The PDK used here is IHP SG13G2 with a modified .lib file: the timing, capacitance and power values were changed, while the .lef, .gds and wire RC files are unchanged. All results below are for the modified .lib, and differ from what the original PDK gives.

<file path="config.mk">
export PLATFORM = ihp-sg13g2
export DESIGN_NAME = gate_op_arbiter
export DESIGN_NICKNAME = d
export VERILOG_FILES = /design/src/rtl/gate_op_arbiter.sv
export SDC_FILE = /design/constraint.sdc
export NUM_CORES = 1
export LEC_CHECK = 0
export BUFFER_PORTS_ARGS = -buffer_cell sg13g2_buf_4
export CAP_MARGIN = 20
export CORE_MARGIN = 22
export CORE_UTILIZATION = 55
export CTS_CLUSTER_SIZE = 4
export DETAILED_ROUTE_END_ITERATION = 16
export LIB_FILES = /design/modified/sg13g2_stdcell_typ_1p20V_25C.lib
export PLACE_DENSITY_LB_ADDON = 0.25
export SYNTH_ARGS = -nofsm -noshare
export SYNTH_HDL_FRONTEND = slang
export SYNTH_SLANG_ARGS = --single-unit
</file>
<file path="constraint.sdc">
create_clock -name clk -period 3.5 [get_ports clk]
set_input_delay 0.175 -clock clk [delete_from_list [all_inputs] [get_ports clk]]
set_output_delay 0.175 -clock clk [all_outputs]
set_load 0.05 [all_outputs]
</file>
<file path="src/rtl/gate_op_arbiter.sv">
// gate_op_arbiter: round-robin arbiter that shares one 8-op bitwise gate unit
// (NOT/AND/OR/NAND/NOR/XOR/XNOR/BUF) between NREQ requesters, one op at a time.
//
// Ports:
//   clk, rst_n   clock (rising edge), asynchronous active-low reset
//   req          per-requester request, held until its gnt bit pulses
//   op, a, b     per-requester opcode (3 bits) and operands (WIDTH bits)
//   gnt          one-hot, one-cycle pulse when the winner's operands are captured
//   res, res_id  result data and owning requester index
//   res_valid    result available; res_ready accepts it
//   busy         high whenever the sequencer is not idle
//
// Build option: define GATE_ARB_FIXED_PRI_EN for fixed priority (lowest index
// wins, no round-robin pointer). Ports and timing are identical in both builds.
module gate_op_arbiter #(
  parameter int unsigned NREQ  = 4,
  parameter int unsigned WIDTH = 8,
  localparam int unsigned IDW  = $clog2(NREQ)
) (
  input  logic                  clk,
  input  logic                  rst_n,
  input  logic [NREQ-1:0]       req,
  input  logic [3*NREQ-1:0]     op,
  input  logic [WIDTH*NREQ-1:0] a,
  input  logic [WIDTH*NREQ-1:0] b,
  output logic [NREQ-1:0]       gnt,
  output logic [WIDTH-1:0]      res,
  output logic [IDW-1:0]        res_id,
  output logic                  res_valid,
  input  logic                  res_ready,
  output logic                  busy
);

  typedef enum logic [1:0] {IDLE, EXEC, RESP} state_t;

  state_t             state, state_n;
  logic [2:0]         cap_op, cap_op_n;
  logic [WIDTH-1:0]   cap_a, cap_a_n, cap_b, cap_b_n;
  logic [IDW-1:0]     cap_id, cap_id_n;
  logic [NREQ-1:0]    gnt_n;
  logic [WIDTH-1:0]   res_n;
  logic [IDW-1:0]     res_id_n;
  logic               res_valid_n, busy_n;

  logic [IDW-1:0]     win, cand;
  logic               found;
  logic [2:0]         sel_op;
  logic [WIDTH-1:0]   sel_a, sel_b;

`ifndef GATE_ARB_FIXED_PRI_EN
  logic [IDW-1:0]     ptr, ptr_n;
  logic [IDW:0]       sum;
`endif

  // Bitwise gate function over the full operand width.
  function automatic logic [WIDTH-1:0] gate_fn(input logic [2:0] o,
                                               input logic [WIDTH-1:0] x,
                                               input logic [WIDTH-1:0] y);
    logic [WIDTH-1:0] r;
    case (o)
      3'd0:    r = ~x;
      3'd1:    r = x & y;
      3'd2:    r = x | y;
      3'd3:    r = ~(x & y);
      3'd4:    r = ~(x | y);
      3'd5:    r = x ^ y;
      3'd6:    r = ~(x ^ y);
      default: r = x;
    endcase
    return r;
  endfunction

  // Winner search: first set req bit from the search start, wrapping at NREQ-1.
  always_comb begin
    win   = '0;
    cand  = '0;
    found = 1'b0;
`ifndef GATE_ARB_FIXED_PRI_EN
    sum   = '0;
`endif
    for (int unsigned k = 0; k < NREQ; k++) begin
`ifdef GATE_ARB_FIXED_PRI_EN
      cand = IDW'(k);
`else
      sum = {1'b0, ptr} + (IDW+1)'(k);
      if (sum >= (IDW+1)'(NREQ)) sum = sum - (IDW+1)'(NREQ);
      cand = sum[IDW-1:0];
`endif
      if (!found && req[cand]) begin
        win   = cand;
        found = 1'b1;
      end
    end
  end

  // Operand mux for the winning requester.
  always_comb begin
    sel_op = '0;
    sel_a  = '0;
    sel_b  = '0;
    for (int unsigned i = 0; i < NREQ; i++) begin
      if (win == IDW'(i)) begin
        sel_op = op[3*i +: 3];
        sel_a  = a[WIDTH*i +: WIDTH];
        sel_b  = b[WIDTH*i +: WIDTH];
      end
    end
  end

  // Next-state and next-output logic.
  always_comb begin
    state_n     = state;
    cap_op_n    = cap_op;
    cap_a_n     = cap_a;
    cap_b_n     = cap_b;
    cap_id_n    = cap_id;
    gnt_n       = '0;
    res_n       = res;
    res_id_n    = res_id;
    res_valid_n = res_valid;
`ifndef GATE_ARB_FIXED_PRI_EN
    ptr_n       = ptr;
`endif
    case (state)
      IDLE: begin
        if (found) begin
          cap_op_n   = sel_op;
          cap_a_n    = sel_a;
          cap_b_n    = sel_b;
          cap_id_n   = win;
          gnt_n[win] = 1'b1;
`ifndef GATE_ARB_FIXED_PRI_EN
          ptr_n      = (win == IDW'(NREQ-1)) ? '0 : win + IDW'(1);
`endif
          state_n    = EXEC;
        end
      end
      EXEC: begin
        res_n       = gate_fn(cap_op, cap_a, cap_b);
        res_id_n    = cap_id;
        res_valid_n = 1'b1;
        state_n     = RESP;
      end
      RESP: begin
        if (res_ready) begin
          res_valid_n = 1'b0;
          state_n     = IDLE;
        end
      end
      default: state_n = IDLE;
    endcase
    busy_n = (state_n != IDLE);
  end

  // State and registered outputs.
  always_ff @(posedge clk or negedge rst_n) begin
    if (!rst_n) begin
      state     <= IDLE;
      cap_op    <= '0;
      cap_a     <= '0;
      cap_b     <= '0;
      cap_id    <= '0;
      gnt       <= '0;
      res       <= '0;
      res_id    <= '0;
      res_valid <= 1'b0;
      busy      <= 1'b0;
`ifndef GATE_ARB_FIXED_PRI_EN
      ptr       <= '0;
`endif
    end else begin
      state     <= state_n;
      cap_op    <= cap_op_n;
      cap_a     <= cap_a_n;
      cap_b     <= cap_b_n;
      cap_id    <= cap_id_n;
      gnt       <= gnt_n;
      res       <= res_n;
      res_id    <= res_id_n;
      res_valid <= res_valid_n;
      busy      <= busy_n;
`ifndef GATE_ARB_FIXED_PRI_EN
      ptr       <= ptr_n;
`endif
    end
  end

endmodule
</file>
<file path="ihp-sg13g2_excerpts/config.mk">
# Some lines of ihp-sg13g2/config.mk
# A value set with ?= is a default, which the design's own settings replace.
export DONT_USE_CELLS += \
sg13g2_lgcp_1 \
sg13g2_sighold \
sg13g2_slgcp_1 \
sg13g2_dfrbp_2
export IO_PLACER_V ?= Metal2
export IO_PLACER_H ?= Metal3
export MIN_ROUTING_LAYER    ?= Metal2
export MAX_ROUTING_LAYER    ?= Metal5
</file>
<file path="ihp-sg13g2_excerpts/tech.lef">
# Some lines of ihp-sg13g2/lef/sg13g2_tech.lef
LAYER Metal2
  TYPE ROUTING ;
  DIRECTION VERTICAL ;
  PITCH 0.48 ;
  WIDTH 0.20 ;
END Metal2
LAYER Metal3
  TYPE ROUTING ;
  DIRECTION HORIZONTAL ;
  PITCH 0.42 ;
  WIDTH 0.20 ;
END Metal3
LAYER Metal4
  TYPE ROUTING ;
  DIRECTION VERTICAL ;
  PITCH 0.48 ;
  WIDTH 0.20 ;
END Metal4
LAYER Metal5
  TYPE ROUTING ;
  DIRECTION HORIZONTAL ;
  PITCH 0.42 ;
  WIDTH 0.20 ;
END Metal5
# Some lines of ihp-sg13g2/lef/sg13g2_stdcell.lef
SITE CoreSite
  CLASS CORE ;
  SIZE 0.48 BY 3.78 ;
END CoreSite
</file>
<file path="ihp-sg13g2_excerpts/setRC.tcl">
# Some lines of ihp-sg13g2/setRC.tcl
# Resistance in kohm and capacitance in pF, per um of wire. Final timing uses extracted values instead.
set_layer_rc -layer Metal2 -resistance 2.53519E-03 -capacitance 1.69121E-04
set_layer_rc -layer Metal3 -resistance 1.54329E-03 -capacitance 1.82832E-04
set_layer_rc -layer Metal4 -resistance 6.31424E-04 -capacitance 1.66454E-04
set_layer_rc -layer Metal5 -resistance 6.84051E-04 -capacitance 8.57431E-05
set_wire_rc -signal -resistance 2.07259E-03 -capacitance 1.73072E-04
set_wire_rc -clock -resistance 2.48603E-03 -capacitance 1.44812E-04
</file>
<file path="ihp-sg13g2_excerpts/modified/cells.lib">
/* Modified .lib (not the original IHP SG13G2 values) */
/* Excerpt of the modified library that the flow read. It holds, for a selection of cell families,
   the type with the most total area after synthesis of run 1. It also covers part of the worst
   setup path after layout of run 1. Some of that path's arcs have their delay table, with only the
   index points near the path's slews and loads. Where several tables fit an arc's edges, the
   slowest sets its delay; tables that set no delay on this path are left out. The other tables are
   samples, cut to their first index points. Everything else is left out. */
/* /design/modified/sg13g2_stdcell_typ_1p20V_25C.lib (modified) */
library (sg13g2_stdcell_typ_1p20V_25C) {
  delay_model : table_lookup;
  capacitive_load_unit (1,pf);
  leakage_power_unit : "1pW";
  time_unit : "1ns";
  voltage_unit : "1V";
  nom_voltage : 1.2;
  power_lut_template (POWER_7x7ds1) {
    variable_1 : input_transition_time;
    variable_2 : total_output_net_capacitance;
  }
  lu_table_template (TIMING_DELAY_7x7ds1) {
    variable_1 : input_net_transition;
    variable_2 : total_output_net_capacitance;
  }
  power_lut_template (passive_POWER_7x1ds1) {
    variable_1 : input_transition_time;
  }
  cell (sg13g2_a21oi_1) {
    area : 9.072;
    cell_leakage_power : 172.86;
    pin (Y) {
      direction : "output";
      function : "!((A1*A2)+B1)";
      max_capacitance : 0.3;
      internal_power () {
        related_pin : "B1";
        rise_power (POWER_7x7ds1) {
          index_1 ("0.0186, 0.0966");
          index_2 ("0.001, 0.0234");
          values ( \
            "0.00286621, 0.00343808", \
            "0.00279024, 0.00312001" \
          );
        }
      }
    }
    pin (A1) {
      direction : "input";
      capacitance : 0.00213988;
      rise_capacitance : 0.00212;
      fall_capacitance : 0.00215976;
    }
    pin (A2) {
      direction : "input";
      capacitance : 0.00216514;
      rise_capacitance : 0.00219803;
      fall_capacitance : 0.00213224;
    }
    pin (B1) {
      direction : "input";
      capacitance : 0.00204359;
      rise_capacitance : 0.00209365;
      fall_capacitance : 0.00199353;
    }
  }
  cell (sg13g2_a221oi_1) {
    area : 14.5152;
    pin (Y) {
      direction : "output";
      function : "!((A1*A2)+(B1*B2)+C1)";
      max_capacitance : 0.3;
      timing () {
        related_pin : "B2";
        timing_sense : negative_unate;
        timing_type : combinational;
        when : "(A1 * !A2 * B1 * !C1)";
        cell_rise (TIMING_DELAY_7x7ds1) {
          index_1 ("0.0186, 0.0966");
          index_2 ("0.001, 0.0234, 0.039");
          values ( \
            "0.178178, 0.509454, 0.737294", \
            "0.226203, 0.560399, 0.788792" \
          );
        }
      }
    }
    pin (A1) {
      direction : "input";
      capacitance : 0.00210625;
      rise_capacitance : 0.00208829;
      fall_capacitance : 0.00212421;
    }
    pin (A2) {
      direction : "input";
      capacitance : 0.00213175;
      rise_capacitance : 0.00216604;
      fall_capacitance : 0.00209747;
    }
    pin (B1) {
      direction : "input";
      capacitance : 0.00207642;
      rise_capacitance : 0.00207051;
      fall_capacitance : 0.00208232;
    }
    pin (B2) {
      direction : "input";
      capacitance : 0.00214462;
      rise_capacitance : 0.00219053;
      fall_capacitance : 0.00209872;
    }
    pin (C1) {
      direction : "input";
      capacitance : 0.00202769;
      rise_capacitance : 0.00208269;
      fall_capacitance : 0.00197269;
    }
  }
  cell (sg13g2_and2_1) {
    area : 9.072;
    cell_leakage_power : 133.482;
    pin (X) {
      direction : "output";
      function : "(A*B)";
      max_capacitance : 0.3;
      timing () {
        related_pin : "B";
        timing_sense : positive_unate;
        timing_type : combinational;
        cell_fall (TIMING_DELAY_7x7ds1) {
          index_1 ("0.0966, 0.174");
          index_2 ("0.001, 0.0234");
          values ( \
            "0.110023, 0.175169", \
            "0.136574, 0.203243" \
          );
        }
      }
    }
    pin (A) {
      direction : "input";
      capacitance : 0.00183064;
      rise_capacitance : 0.00183195;
      fall_capacitance : 0.00182933;
    }
    pin (B) {
      direction : "input";
      capacitance : 0.00182601;
      rise_capacitance : 0.00186444;
      fall_capacitance : 0.00178757;
    }
  }
  cell (sg13g2_buf_1) {
    area : 7.2576;
    cell_leakage_power : 169.888;
    pin (X) {
      direction : "output";
      function : "A";
      max_capacitance : 0.3;
      timing () {
        related_pin : "A";
        timing_sense : positive_unate;
        timing_type : combinational;
        cell_rise (TIMING_DELAY_7x7ds1) {
          index_1 ("0.0186, 0.0966, 0.174, 0.3294, 0.6408");
          index_2 ("0.001, 0.0234, 0.039, 0.0648, 0.108");
          values ( \
            "0.0700783, 0.162594, 0.224036, 0.325455, 0.494866", \
            "0.116994, 0.210411, 0.271954, 0.373213, 0.542884", \
            "0.146341, 0.240798, 0.302224, 0.403653, 0.573097", \
            "0.1874, 0.285813, 0.347122, 0.448094, 0.617339", \
            "0.242599, 0.351101, 0.411885, 0.512728, 0.681344" \
          );
        }
      }
    }
    pin (A) {
      direction : "input";
      capacitance : 0.00233129;
      rise_capacitance : 0.00236151;
      fall_capacitance : 0.00230107;
    }
  }
  cell (sg13g2_dfrbpq_1) {
    area : 48.9888;
    cell_leakage_power : 449.254;
    pin (Q) {
      direction : "output";
      function : "IQ";
      max_capacitance : 0.3;
      timing () {
        related_pin : "CLK";
        timing_sense : non_unate;
        timing_type : rising_edge;
        cell_rise (TIMING_DELAY_7x7ds1) {
          index_1 ("0.0186, 0.0966");
          index_2 ("0.001, 0.0234, 0.039");
          values ( \
            "0.168817, 0.23928, 0.286062", \
            "0.209394, 0.280478, 0.327385" \
          );
        }
      }
    }
    pin (CLK) {
      direction : "input";
      capacitance : 0.00202187;
      rise_capacitance : 0.00216763;
      fall_capacitance : 0.00185181;
      internal_power () {
        rise_power (passive_POWER_7x1ds1) {
          index_1 ("0.0186, 0.0966");
          values ( \
            "0.0145818, 0.0140719" \
          );
        }
      }
    }
    pin (D) {
      direction : "input";
      capacitance : 0.00103632;
      rise_capacitance : 0.00102896;
      fall_capacitance : 0.0010437;
    }
    pin (RESET_B) {
      direction : "input";
      capacitance : 0.00371326;
      rise_capacitance : 0.00372051;
      fall_capacitance : 0.00370722;
    }
    ff (IQ,IQN) {
      clear : "RESET_B'";
      clocked_on : "CLK";
      next_state : "D";
    }
  }
  cell (sg13g2_inv_1) {
    area : 5.4432;
    cell_leakage_power : 110.886;
    pin (Y) {
      direction : "output";
      function : "!(A)";
      max_capacitance : 0.3;
      timing () {
        related_pin : "A";
        timing_sense : negative_unate;
        timing_type : combinational;
        cell_rise (TIMING_DELAY_7x7ds1) {
          index_1 ("0.0186, 0.0966");
          index_2 ("0.001, 0.0234");
          values ( \
            "0.0195365, 0.0806521", \
            "0.0378417, 0.12101" \
          );
        }
      }
    }
    pin (A) {
      direction : "input";
      capacitance : 0.00266673;
      rise_capacitance : 0.00271486;
      fall_capacitance : 0.00261861;
    }
  }
  cell (sg13g2_mux2_1) {
    area : 18.144;
    cell_leakage_power : 369.509;
    pin (X) {
      direction : "output";
      function : "(!S*A0)+(S*A1)";
      max_capacitance : 0.3;
      timing () {
        related_pin : "S";
        timing_sense : negative_unate;
        timing_type : combinational;
        when : "(A0 * !A1)";
        cell_fall (TIMING_DELAY_7x7ds1) {
          index_1 ("0.0966, 0.174, 0.3294");
          index_2 ("0.001, 0.0234");
          values ( \
            "0.21155, 0.292736", \
            "0.237717, 0.318758", \
            "0.275252, 0.356408" \
          );
        }
      }
    }
    pin (A0) {
      direction : "input";
      capacitance : 0.00219663;
      rise_capacitance : 0.00223018;
      fall_capacitance : 0.00216308;
    }
    pin (A1) {
      direction : "input";
      capacitance : 0.00227884;
      rise_capacitance : 0.00231225;
      fall_capacitance : 0.00224543;
    }
    pin (S) {
      direction : "input";
      capacitance : 0.00398974;
      rise_capacitance : 0.00402631;
      fall_capacitance : 0.00395318;
    }
  }
  cell (sg13g2_nand2b_1) {
    area : 9.072;
    cell_leakage_power : 236.657;
    pin (Y) {
      direction : "output";
      function : "!(!A_N*B)";
      max_capacitance : 0.3;
      timing () {
        related_pin : "B";
        timing_sense : negative_unate;
        timing_type : combinational;
        cell_fall (TIMING_DELAY_7x7ds1) {
          index_1 ("0.174, 0.3294");
          index_2 ("0.001, 0.0234");
          values ( \
            "0.110122, 0.290293", \
            "0.137251, 0.364664" \
          );
        }
      }
    }
    pin (A_N) {
      direction : "input";
      capacitance : 0.0022646;
      rise_capacitance : 0.00229482;
      fall_capacitance : 0.00223438;
    }
    pin (B) {
      direction : "input";
      capacitance : 0.00305562;
      rise_capacitance : 0.00317515;
      fall_capacitance : 0.00293611;
    }
  }
  cell (sg13g2_nor2_1) {
    area : 7.2576;
    cell_leakage_power : 86.2404;
    pin (Y) {
      direction : "output";
      function : "!(A+B)";
      max_capacitance : 0.3;
      timing () {
        related_pin : "A";
        timing_sense : negative_unate;
        timing_type : combinational;
        cell_rise (TIMING_DELAY_7x7ds1) {
          index_1 ("0.0186, 0.0966, 0.174");
          index_2 ("0.001, 0.0234, 0.039");
          values ( \
            "0.04027, 0.166, 0.252188", \
            "0.0629862, 0.195878, 0.282356", \
            "0.0753293, 0.221948, 0.309529" \
          );
        }
      }
      internal_power () {
        related_pin : "B";
        rise_power (POWER_7x7ds1) {
          index_1 ("0.0186, 0.0966, 0.174");
          index_2 ("0.001, 0.0234, 0.039");
          values ( \
            "0.00178203, 0.00211535, 0.00211735", \
            "0.00171549, 0.00191327, 0.00194161", \
            "0.00183842, 0.00189563, 0.00191082" \
          );
        }
      }
    }
    pin (A) {
      direction : "input";
      capacitance : 0.00237173;
      rise_capacitance : 0.0023495;
      fall_capacitance : 0.00239396;
    }
    pin (B) {
      direction : "input";
      capacitance : 0.00227687;
      rise_capacitance : 0.00233436;
      fall_capacitance : 0.00221937;
    }
  }
  cell (sg13g2_o21ai_1) {
    area : 9.072;
    cell_leakage_power : 134.238;
    pin (Y) {
      direction : "output";
      function : "!((A1+A2)*B1)";
      max_capacitance : 0.3;
      timing () {
        related_pin : "A1";
        timing_sense : negative_unate;
        timing_type : combinational;
        cell_rise (TIMING_DELAY_7x7ds1) {
          index_1 ("0.0186, 0.0966");
          index_2 ("0.001, 0.0234, 0.039");
          values ( \
            "0.0621626, 0.207973, 0.307815", \
            "0.0886739, 0.23811, 0.338215" \
          );
        }
      }
    }
    pin (A1) {
      direction : "input";
      capacitance : 0.00360756;
      rise_capacitance : 0.00370667;
      fall_capacitance : 0.00350844;
    }
    pin (A2) {
      direction : "input";
      capacitance : 0.00357444;
      rise_capacitance : 0.00377447;
      fall_capacitance : 0.00337442;
    }
    pin (B1) {
      direction : "input";
      capacitance : 0.0034343;
      rise_capacitance : 0.00353059;
      fall_capacitance : 0.00333801;
    }
  }
  cell (sg13g2_or3_1) {
    area : 12.7008;
    cell_leakage_power : 231.654;
    pin (X) {
      direction : "output";
      function : "(A+B+C)";
      max_capacitance : 0.3;
      timing () {
        related_pin : "A";
        timing_sense : positive_unate;
        timing_type : combinational;
        cell_rise (TIMING_DELAY_7x7ds1) {
          index_1 ("0.0186, 0.0966");
          index_2 ("0.001, 0.0234, 0.039");
          values ( \
            "0.0639108, 0.130875, 0.174148", \
            "0.104388, 0.171742, 0.214976" \
          );
        }
      }
    }
    pin (A) {
      direction : "input";
      capacitance : 0.0022051;
      rise_capacitance : 0.00221409;
      fall_capacitance : 0.00219611;
    }
    pin (B) {
      direction : "input";
      capacitance : 0.00214849;
      rise_capacitance : 0.00217972;
      fall_capacitance : 0.00211725;
    }
    pin (C) {
      direction : "input";
      capacitance : 0.00204262;
      rise_capacitance : 0.00212448;
      fall_capacitance : 0.00196076;
    }
  }
  cell (sg13g2_xnor2_1) {
    area : 14.5152;
    cell_leakage_power : 266.831;
    pin (Y) {
      direction : "output";
      function : "!(A^B)";
      max_capacitance : 0.3;
      timing () {
        related_pin : "A";
        timing_sense : non_unate;
        timing_type : combinational;
        cell_rise (TIMING_DELAY_7x7ds1) {
          index_1 ("0.0186, 0.0966");
          index_2 ("0.001, 0.0234");
          values ( \
            "0.0826821, 0.283351", \
            "0.124545, 0.332246" \
          );
        }
      }
    }
    pin (A) {
      direction : "input";
      capacitance : 0.004385;
      rise_capacitance : 0.00441088;
      fall_capacitance : 0.00435911;
    }
    pin (B) {
      direction : "input";
      capacitance : 0.00396888;
      rise_capacitance : 0.0039855;
      fall_capacitance : 0.00395227;
    }
  }
}
</file>
The following results are with the modified .lib, not the original.
; The excerpt's cells in the synthesized netlist of run 1
[synth_cell_usage]
columns = cell, count, area_um2
row1 = dfrbpq_1, 41, 2008.5
row2 = a21oi_1, 54, 489.9
row3 = nor2_1, 60, 435.5
row4 = mux2_1, 23, 417.3
row5 = buf_1, 43, 312.1
row6 = nand2b_1, 34, 308.4
row7 = o21ai_1, 30, 272.2
row8 = a221oi_1, 13, 188.7
row9 = inv_1, 20, 108.9
row10 = or3_1, 8, 101.6
row11 = and2_1, 3, 27.2
row12 = xnor2_1, 1, 14.5
row13 = types not in the excerpt (17), 148, 1550.9
row14 = all cells, 478, 6235.7

; Slew, load and delay along the final worst setup path of run 1
; Loads are pin plus wire capacitance. Wire resistance can move a delay away from a plain table lookup.
[layout_path_start]
path_kind = register to register
launch_clock_arrival_ns = 0.3540
[layout_arcs]
columns = cell, pins, edges, wire_delay_in_ns, input_slew_ns, load_cap_pF, cell_delay_ns, t_out_ns
row1 = dfrbpq_1, CLK->Q, rise->rise, 0.0000, 0.0679, 0.0165, 0.2434, 0.5974
row2 = buf_1, A->X, rise->rise, 0.0002, 0.0810, 0.0290, 0.2228, 0.8203
row3 = nand2b_1, B->Y, rise->fall, 0.0003, 0.1751, 0.0094, 0.1783, 0.9989
row4 = and2_1, B->X, fall->fall, 0.0001, 0.1199, 0.0095, 0.1428, 1.1418
row5 = a221oi_1, B2->Y, fall->rise, 0.0000, 0.0463, 0.0082, 0.3025, 1.4443
row6 = buf_1, A->X, rise->rise, 0.0000, 0.2852, 0.0266, 0.2854, 1.7298
row7 = buf_1, A->X, rise->rise, 0.0006, 0.1637, 0.0447, 0.3201, 2.0505
row8 = mux2_1, S->X, rise->fall, 0.0010, 0.2643, 0.0042, 0.2710, 2.3225
row9 = a21o_1, A1->X, fall->fall, 0.0000, 0.0465, 0.0027, 0.1786, 2.5011
[layout_capture]
arrival_time_ns = 2.5011
required_time_ns = 3.7214
slack_ns = 1.2203

The following results are with the modified .lib, not the original.
==> results of run 1 <==
-- critical path: cells and delay by family, from the launching register on --
| kind | cells | cell delay [ns] |
|---|---|---|
| flip-flops | 1 | 0.24 |
| AO/OA/AOI/OAI | 2 | 0.48 |
| multiplexers | 1 | 0.27 |
| AND/OR/NAND/NOR | 2 | 0.32 |
| buffers and inverters | 3 | 0.83 |
-- state kept, by name, indices dropped and copies added (netlist names) --
name / count
cap_a: 8
ptr: 2
busy: 1
cap_op: 3
res_valid: 1
state: 2
gnt: 4
cap_b: 8
res: 8
cap_id: 2
res_id: 2
-- cells in the mapped netlist, types with 3 or more instances --
library cell and instances:
buf_1 43, a21oi_1 54, or2_1 4, nor2b_1 19
mux2_1 23, or3_1 8, inv_1 20, nand3b_1 9
a21o_1 21, a22oi_1 11, and2_1 3, nand3_1 24
buf_4 4, dfrbpq_1 41, nand2_1 29, buf_2 9
nand4_1 8, nor3_1 3, a221oi_1 13, o21ai_1 30
nand2b_1 34, nor2_1 60
-- final timing paths --
path / slack [ns] / depth (start not counted) / end / start
max: 1.22 / 8 / cap_op[0]$_DFFE_PN0P_ / ptr[0]$_DFFE_PN0P_
min: 0.09 / 3 / state[1]$_DFF_PN0_ / res_ready
max reg2reg: 1.22 / 8 / cap_op[0]$_DFFE_PN0P_ / ptr[0]$_DFFE_PN0P_
min reg2reg: 0.32 / 2 / res[1]$_DFFE_PN0P_ / res[1]$_DFFE_PN0P_
max in group asynchronous: 1.93 / 5 / res_id[1]$_DFFE_PN0P_ / rst_n
min in group asynchronous: 0.58 / 2 / cap_b[5]$_DFFE_PN0P_ / rst_n
-- layout make-up --
cell class / instances / area share [%]
sequential: 41 / 25.9
multi-input combinational: 357 / 45.7
inverter: 21 / 1.50
timing repair buffer: 164 / 24.6
clock buffer: 16 / 2.34
-- logic make-up (layout without fill, tap and decap cells) --
| family | Yosys count | in the layout | synth area share, % |
|---|---|---|---|
| AO/OA/AOI/OAI | 129 | 129 | 21.4 |
| XOR/XNOR | 1 | 1 | 0.233 |
| AND/OR/NAND/NOR | 204 | 204 | 28.5 |
| flip-flops | 41 | 41 | 32.2 |
| multiplexers | 23 | 23 | 6.69 |
| buffers and inverters | 80 | 201 | 10.9 |
-- cells in the final DEF, fill, tap and decap left out, types with 19 or more instances in the layout --
| cell | Yosys | layout |
|---|---|---|
| nor2b_1 | 19 | 19 |
| o21ai_1 | 30 | 30 |
| nand3_1 | 24 | 24 |
| nand2b_1 | 34 | 34 |
| buf_1 | 43 | 72 |
| nor2_1 | 60 | 60 |
| buf_4 | 4 | 107 |
| a21o_1 | 21 | 21 |
| dfrbpq_1 | 41 | 41 |
| mux2_1 | 23 | 23 |
| inv_1 | 20 | 20 |
| a21oi_1 | 54 | 54 |
| nand2_1 | 29 | 29 |
-- routing by layer --
metal,share of wire [%],GRT usage (%),wire [um],up-vias
Metal1,-,-,-,1893
Metal2,53,25.0,7790,1647
Metal3,42,13.4,6210,128
Metal4,5.1,0.334,758,5
Metal5,0.24,0,35,-
-- metrics by stage --
step / total power (uW) / std cells / instance area (sq um)
after floorplan: 2550 / 478 / 6240
after global placement: 2820 / 582 / 7560
after detailed placement: 2900 / 582 / 7560
after CTS: 3110 / 598 / 7750
after global routing: 3310 / 599 / 7760
final: 3110 / 599 / 7760
-- power by group through the flow --
stage / registers (uW) / logic, uW / clock network, uW
2_1_floorplan: 1420 / 1130 / 0
3_3_place_gp: 1340 / 1480 / 0
3_5_place_dp: 1350 / 1550 / 0
4_1_cts: 1340 / 1550 / 220
5_1_grt: 1350 / 1710 / 243
6_report: 1330 / 1560 / 216
==> impl_metrics.toml, run 1 <==
[run_status]
run_status = "finished, final reports clean"

[power_and_ir_drop]
internal-power_uw = 2110
cellPowerDensity_nw_per_um2 = 401
peakVddDrop_uv = 3600
p_leak_uw = 0.279
p_sw_uw = 998
clkPwrFrac_pct = 6.9
p_comb_share_pct = 50.2
pwr-share-seq_pct = 42.9
switching_share_pct = 32.1

[yosys]
synth.area.top_cells = "dfrbpq_1 32%, a21oi_1 7.9%, nor2_1 7.0%"
synthesis.nets = 561
ys_seq_area_share_pct = 32.2
synth_cell_types = 29
synthesis.area_sq_um = 6240
synth_largest_area_cell = "dfrbpq_1"
avgSynthCellArea_sq_um = 13.0
ys_seq_elements = 41
syn-instance-count = 478
ys.warnings.count = 1
ys.flop_type = "dfrbpq_1"
synth.top_cell.area_share_pct = 32.2

[global_routing]
grt_max_degree = 9
grt_pass1_vias = 3622
grt_util_all_layers_pct = 9.30
grt_overflow = 0
antenna_found_initial = 0
grt_pass1_wl_um = 23400

[clocking]
ctsResizeCount = 0
cts_made_buffers = 9
clk_pin_slew_ns = 0.07
cts_hold_buffers = 0
cts_root_buf = "buf_4"
clock-sinks = 41
worstSkewPairLatency_ns = 0.35
cts_setup_buffers = 0
htreeDepth = 3
cts_tree = "done"
clockBufferDepth = 2

[sta]
skew_ns = 0.0125
fmax_mhz = 439
hold_violations = 0
period_share_pct = 65.1
setup_ws_ns = 1.22
finalMaxSlewViolations = 0
finalSetupViolCount = 0
fin_hold_ws_ns = 0.0892
drv_fanout = 0
worst_slew_pin_slew_ns = 0.519
rsz0062_at_grt = "no"
fin_setup_tns_ns = 0
max-slew-margin-rel_pct = 79.3
period_needed_ns = 2.28

[floorplan]
rows = 27
n_tap_cell = 0
die_h_um = 150
die-area_sq_um = 22600
ioPinCount = 99
coreArea_sq_um = 10800
initial_core_util_pct = 57.6
die_w_um = 150

[layout]
multi_input_area_sq_um = 3550
seqCellArea_sq_um = 2010
layout.nets = 677
area.growth.synth_to_final_pct = 24.5
fill_cells = 567
utilization_pct = 71.7
num_antenna_cells = 0
drive_gt1_share_pct = 18.2

[critical_path]
path_class = "reg2reg"
cp_max_fo = 8
startpoint_type = "flip-flop"
cp.required_ns = 3.72
crit_arrival_ns = 2.50
crit_top_cell = "buf_1"
critPathSlowestCell = "buf_1"
endpoint_kind = "flip-flop"
crit_chain = "buf_1 -> nand2b_1 -> and2_1 -> a221oi_1 -> buf_1 -> buf_1 -> mux2_1 -> a21o_1"
slowest_delay_ns = 0.32

[placement]
gp_congestion = 0.575
pre_cts_ws_ns = 1.28
port_buffers = 98
dp_hpwl_um = 12300

[worst_hold_path]
hp-class = "in2reg"

[routing]
route.final.wire_length_um = 14800
drc = 0
dr.first_iter.drc_count = 307
antenna_left = 0
avgViaCountPerCell = 6.13
detail_route.wl_per_cell_um = 24.7
firstDrtPassIters = 5
via_count = 3673

[flow_run]
drv_cap = 0
No activity file was read; power rests on OpenSTA's default activity.
==> run 2, diff against run 1 <==
Clock period 3.5 ns to 2.1 ns, I/O delays scaled along.
The following results are with the modified .lib, not the original.
==> impl_metrics.toml, run 2 (same netlist as run 1, synthesis figures left out) <==
[layout]
utilization_pct = 72.8
layout_commonest_cell = "buf_4"
multi_input_area_sq_um = 3550
seqCellArea_sq_um = 2010
layout.nets = 687
final_cells = 609
drive_gt1_share_pct = 19.2
finalInstanceArea_sq_um = 7880
fill_cells = 548
num_antenna_cells = 0
final_cell_mix = "107 x buf_4, 74 x buf_1, 60 x nor2_1, 54 x a21oi_1, 41 x dfrbpq_1"
reg_top3 = "cap_a: 8 flops, cap_b: 8 flops, res: 8 flops"
area.growth.synth_to_final_pct = 26.3

[sta]
period_share_pct = 98.6
fin_hold_ws_ns = 0.0314
period_needed_ns = 2.07
fin_setup_tns_ns = 0
worst_slew_pin_slew_ns = 0.353
rsz0062_at_grt = "no"
finalMaxSlewViolations = 0
finalSetupViolCount = 0
fmax_mhz = 483
skew_ns = 0.0180
drv_fanout = 0
hold_violations = 0
max-slew-margin-rel_pct = 85.9

[critical_path]
cp_max_fo = 8
path_class = "reg2reg"
cp.required_ns = 2.30
slowest_delay_ns = 0.35
crit_top_cell = "buf_2"
endpoint_kind = "flip-flop"
crit_arrival_ns = 2.27
startpoint_type = "flip-flop"
critPathSlowestCell = "a221oi_1"
crit_chain = "buf_1 -> nand2_1 -> a221oi_1 -> buf_2 -> buf_2 -> mux2_1 -> a21o_1"

[routing]
antenna_left = 0
route.final.wire_length_um = 14400
avgViaCountPerCell = 5.94
drc = 0
detail_route.wl_per_cell_um = 23.6
via_count = 3615
dr.first_iter.drc_count = 204
firstDrtPassIters = 4

[worst_hold_path]
hp-class = "in2reg"

[global_routing]
grt_util_all_layers_pct = 8.91
grt_pass1_vias = 3647
grt_max_degree = 9
antenna_found_initial = 0
grt_overflow = 0
grt_pass1_wl_um = 22900

[clocking]
cts_tree = "done"
htreeDepth = 3
cts_made_buffers = 9
clock-sinks = 41
worstSkewPairLatency_ns = 0.34
clk_pin_slew_ns = 0.07
cts_root_buf = "buf_4"
clockBufferDepth = 2

[floorplan]
ioPinCount = 99
rows = 27
die-area_sq_um = 22600
coreArea_sq_um = 10800
die_h_um = 150
initial_core_util_pct = 57.6
die_w_um = 150
n_tap_cell = 0

[placement]
dpl.cell_count = 587
port_buffers = 98
dp_hpwl_um = 11700
gp_congestion = 0.574
post_dp_cell_area_sq_um = 7640

[flow_run]
drv_cap = 0

[power_and_ir_drop]
peakVddDrop_uv = 6130
cellPowerDensity_nw_per_um2 = 662
p_leak_uw = 0.276

[run_status]
run_status = "finished, final reports clean"
==> run 2: metal layers <==
layer / vias up / wire length (um) / track usage (%)
Metal3: 100 / 6250 / 13.6
Metal5: - / 18 / 0
Metal4: 2 / 568 / 0
Metal1: 1913 / - / -
Metal2: 1600 / 7510 / 23.2
==> run 2: path summary, 6_finish.rpt <==
check,from,to,slack [ns],cells after the start
worst min register to register,res[2]$_DFFE_PN0P_,res[2]$_DFFE_PN0P_,0.32,2
max in group asynchronous,rst_n,state[0]$_DFF_PN0_,0.87,4
worst max-delay path,ptr[1]$_DFFE_PN0P_,cap_a[7]$_DFFE_PN0P_,0.03,7
worst max register to register,ptr[1]$_DFFE_PN0P_,cap_a[7]$_DFFE_PN0P_,0.03,7
worst min-delay path,res_ready,state[1]$_DFF_PN0_,0.03,3
min in group asynchronous,rst_n,res_id[1]$_DFFE_PN0P_,0.57,2
==> run 2: layout make-up <==
cell class	instances	share of cell area, %
Multi-Input combinational cell	357	45.0
Inverter	21	1.47
Clock buffer	16	2.30
Timing Repair Buffer	174	25.7
Sequential cell	41	25.5
==> run 2: what timing repair did <==
item	CTS	global route
hold buffers	0	1
hold endpoints to repair	0	3
setup buffers	0	5
endpoints found under the setup margin	0	10
gates resized for setup	0	1
==> run 2: worst max-delay path, delay by kind of cell (launching register included) <==
family | cells | cell delay (ns)
AOI/OAI and AO/OA | 2 | 0.54
and+or+nand+nor | 1 | 0.13
muxes | 1 | 0.24
buffers and inverters | 3 | 0.72
DFF | 1 | 0.30
==> run 2: metrics by stage <==
step	total power, uW	worst slack (ns)
final	5210	0.0293
after floorplan	4240	0.468
after global routing	5550	0.0215
after global placement	4750	0.237
after CTS	5210	0.0352
after detailed placement	4850	0.0753
==> run 2: power breakdown <==
group          internal, uW  switching [uW]  total [uW]
Combinational          1320            1320        2640
Clock                   189             162         351
Sequential             2070             153        2220
Total                  3570            1640        5210
==> run 3, diff against run 2 <==
--- a/config.mk
+++ b/config.mk
@@ -12,4 +12,5 @@
 export CTS_CLUSTER_SIZE = 4
 export DETAILED_ROUTE_END_ITERATION = 16
+export GPL_TIMING_DRIVEN = 0
 export LIB_FILES = /design/modified/sg13g2_stdcell_typ_1p20V_25C.lib
 export PLACE_DENSITY_LB_ADDON = 0.25
==> constraint.sdc (replaced) <==
create_clock -name clk -period 2.1 [get_ports clk]
set_input_delay 0.315 -clock clk [delete_from_list [all_inputs] [get_ports clk]]
set_output_delay 0.315 -clock clk [all_outputs]
set_load 0.05 [all_outputs]
The following results are with the modified .lib, not the original.
==> impl_metrics.toml, run 3 (same netlist as run 1, synthesis figures left out) <==
[critical_path]
cp.buffers_inverters = 5
critPathSlowestCell = "buf_4"
regToRegEndpoint = "cap_b[1]$_DFFE_PN0P_"
slowest_delay_ns = 0.27
endpoint_kind = "flip-flop"
reg2regPathDepth = 10
r2r_start = "ptr[1]$_DFFE_PN0P_"
cp_top_family = "buffers and inverters"
path_class = "reg2reg"
crit_arrival_ns = 2.23
startpoint_type = "flip-flop"
cp_max_fo = 8
crit_chain = "nand2b_1 -> buf_4 -> buf_8 -> and2_1 -> a221oi_1 -> buf_4 -> buf_16 -> buf_16 -> mux2_1 -> a21o_1"
rrSetupSlack_ns = 0.08
cp.required_ns = 2.31

[floorplan]
die-area_sq_um = 22600
die_h_um = 150
coreArea_sq_um = 10800
die_w_um = 150
initial_core_util_pct = 57.6
ioPinCount = 99
rows = 27
n_tap_cell = 0

[clocking]
worstSkewPairLatency_ns = 0.34
cts_tree = "done"
htreeDepth = 3
cts_hold_buffers = 0
clock-sinks = 41
cts_root_buf = "buf_4"
cts_made_buffers = 9
clk_pin_slew_ns = 0.06
clockBufferDepth = 2

[routing]
detail_route.wl_per_cell_um = 27.1
wl_metal4_um = 1460
avgViaCountPerCell = 6.41
drc = 0
route.final.wire_length_um = 17700
dr.first_iter.drc_count = 273
via_count = 4178
wl_metal3_um = 7610
wl_metal2_um = 8540
firstDrtPassIters = 4
antenna_left = 0

[sta]
period_share_pct = 96.2
worst_slew_pin_slew_ns = 0.305
max-slew-margin-rel_pct = 87.8
finalSetupViolCount = 0
fin_setup_tns_ns = 0
fmax_mhz = 495
drv_fanout = 0
period_needed_ns = 2.02
skew_ns = 0.00714
hold_violations = 0
rsz0062_at_grt = "no"
finalMaxSlewViolations = 0

[power_and_ir_drop]
p_sw_uw = 1920
cellPowerDensity_nw_per_um2 = 686
internal-power_uw = 3850
pwr-share-seq_pct = 37.4
switching_share_pct = 33.3
p_comb_share_pct = 56.3
clkPwrFrac_pct = 6.3
p_leak_uw = 0.265
peakVddDrop_uv = 7390

[placement]
port_buffers = 96
dp_hpwl_um = 14200
gp_congestion = 0.575
dpl.cell_count = 630

[worst_hold_path]
hold_depth = 3
hp-start = "res_ready"
min_to = "state[1]$_DFF_PN0_"
hp-class = "in2reg"

[layout]
num_antenna_cells = 0
drive_gt1_share_pct = 20.6
layout.nets = 730
final_cell_mix = "109 x buf_4, 103 x buf_1, 60 x nor2_1, 54 x a21oi_1, 39 x dfrbpq_1"
seqCellArea_sq_um = 2010
fill_cells = 502
reg_top3 = "cap_a: 8 flops, cap_b: 8 flops, res: 8 flops"
final_cells = 652
multi_input_area_sq_um = 3550
area.growth.synth_to_final_pct = 35.1
layout_commonest_cell = "buf_4"

[global_routing]
grt_pass1_wl_um = 26500
antenna_found_initial = 0
grt_overflow = 0
grt_util_all_layers_pct = 10.6
grt_max_degree = 9
grt_pass1_vias = 4000

[flow_run]
drv_cap = 0

[run_status]
run_status = "finished, final reports clean"
## run 3: stage by stage
step	utilization [%]	power, uW	setup WS (ns)	hold slack (ns)	instance area [sq um]
after floorplan	-	4240	0.468	0.274	6240
after global placement	70.5	4840	0.239	0.295	7630
after detailed placement	74.2	5190	-0.366	0.302	8040
after CTS	76.3	5590	0.0114	0.220	8260
after global routing	77.8	6080	0.00630	0.203	8430
final	77.8	5780	0.0805	0.234	8430
## run 3: area by class of cell
cell class	count	area share [%]
multi-input cells	357	42.1
plain buffers	59	6.85
clock buffers	16	2.15
inverters	21	1.38
flip-flops and latches	41	23.9
repair buffers	158	23.7
## run 3: power groups by stage
stage | sequential (uW) | clock [uW] | combinational (uW)
after global routing | 2180 | 393 | 3510
after detailed placement | 2180 | 0 | 3020
after global placement | 2160 | 0 | 2680
after CTS | 2150 | 367 | 3070
final | 2160 | 364 | 3260
after floorplan | 2360 | 0 | 1880
## run 3: worst min-delay path, stage by stage
cell and delay, ns:
buf_4 0.09, nor3_1 0.03, or2_1 0.10
## run 3: how the worst max path moves through the flow
| stage | startpoint | slack, ns | end | cells after the start |
|---|---|---|---|---|
| 6_report | ptr[1]$_DFFE_PN0P_ | 0.08 | cap_b[1]$_DFFE_PN0P_ | 10 |
| 2_1_floorplan | ptr[1]$_DFFE_PN0P_ | 0.47 | cap_a[0]$_DFFE_PN0P_ | 8 |
| 3_5_place_dp | req[3] | -0.37 | cap_b[1]$_DFFE_PN0P_ | 10 |
| 3_3_place_gp | req[3] | 0.24 | cap_b[4]$_DFFE_PN0P_ | 8 |
| 5_1_grt | ptr[1]$_DFFE_PN0P_ | 0.006 | cap_a[4]$_DFFE_PN0P_ | 10 |
| 4_1_cts | ptr[0]$_DFFE_PN0P_ | 0.01 | cap_a[3]$_DFFE_PN0P_ | 10 |
## run 3: repair_timing
action	4_1_cts	5_1_grt
pin swaps	3	5
setup buffers	1	5
hold endpoints to repair	0	0
resized for setup	10	13
endpoints found under the setup margin	16	21
## run 3: per-layer routing
layer	part of all wire [%]	up-vias	GRT usage, %
Metal1	-	2000	-
Metal2	48	1912	27.0
Metal3	43	258	15.9
Metal4	8.3	8	0.793
Metal5	0.34	-	0
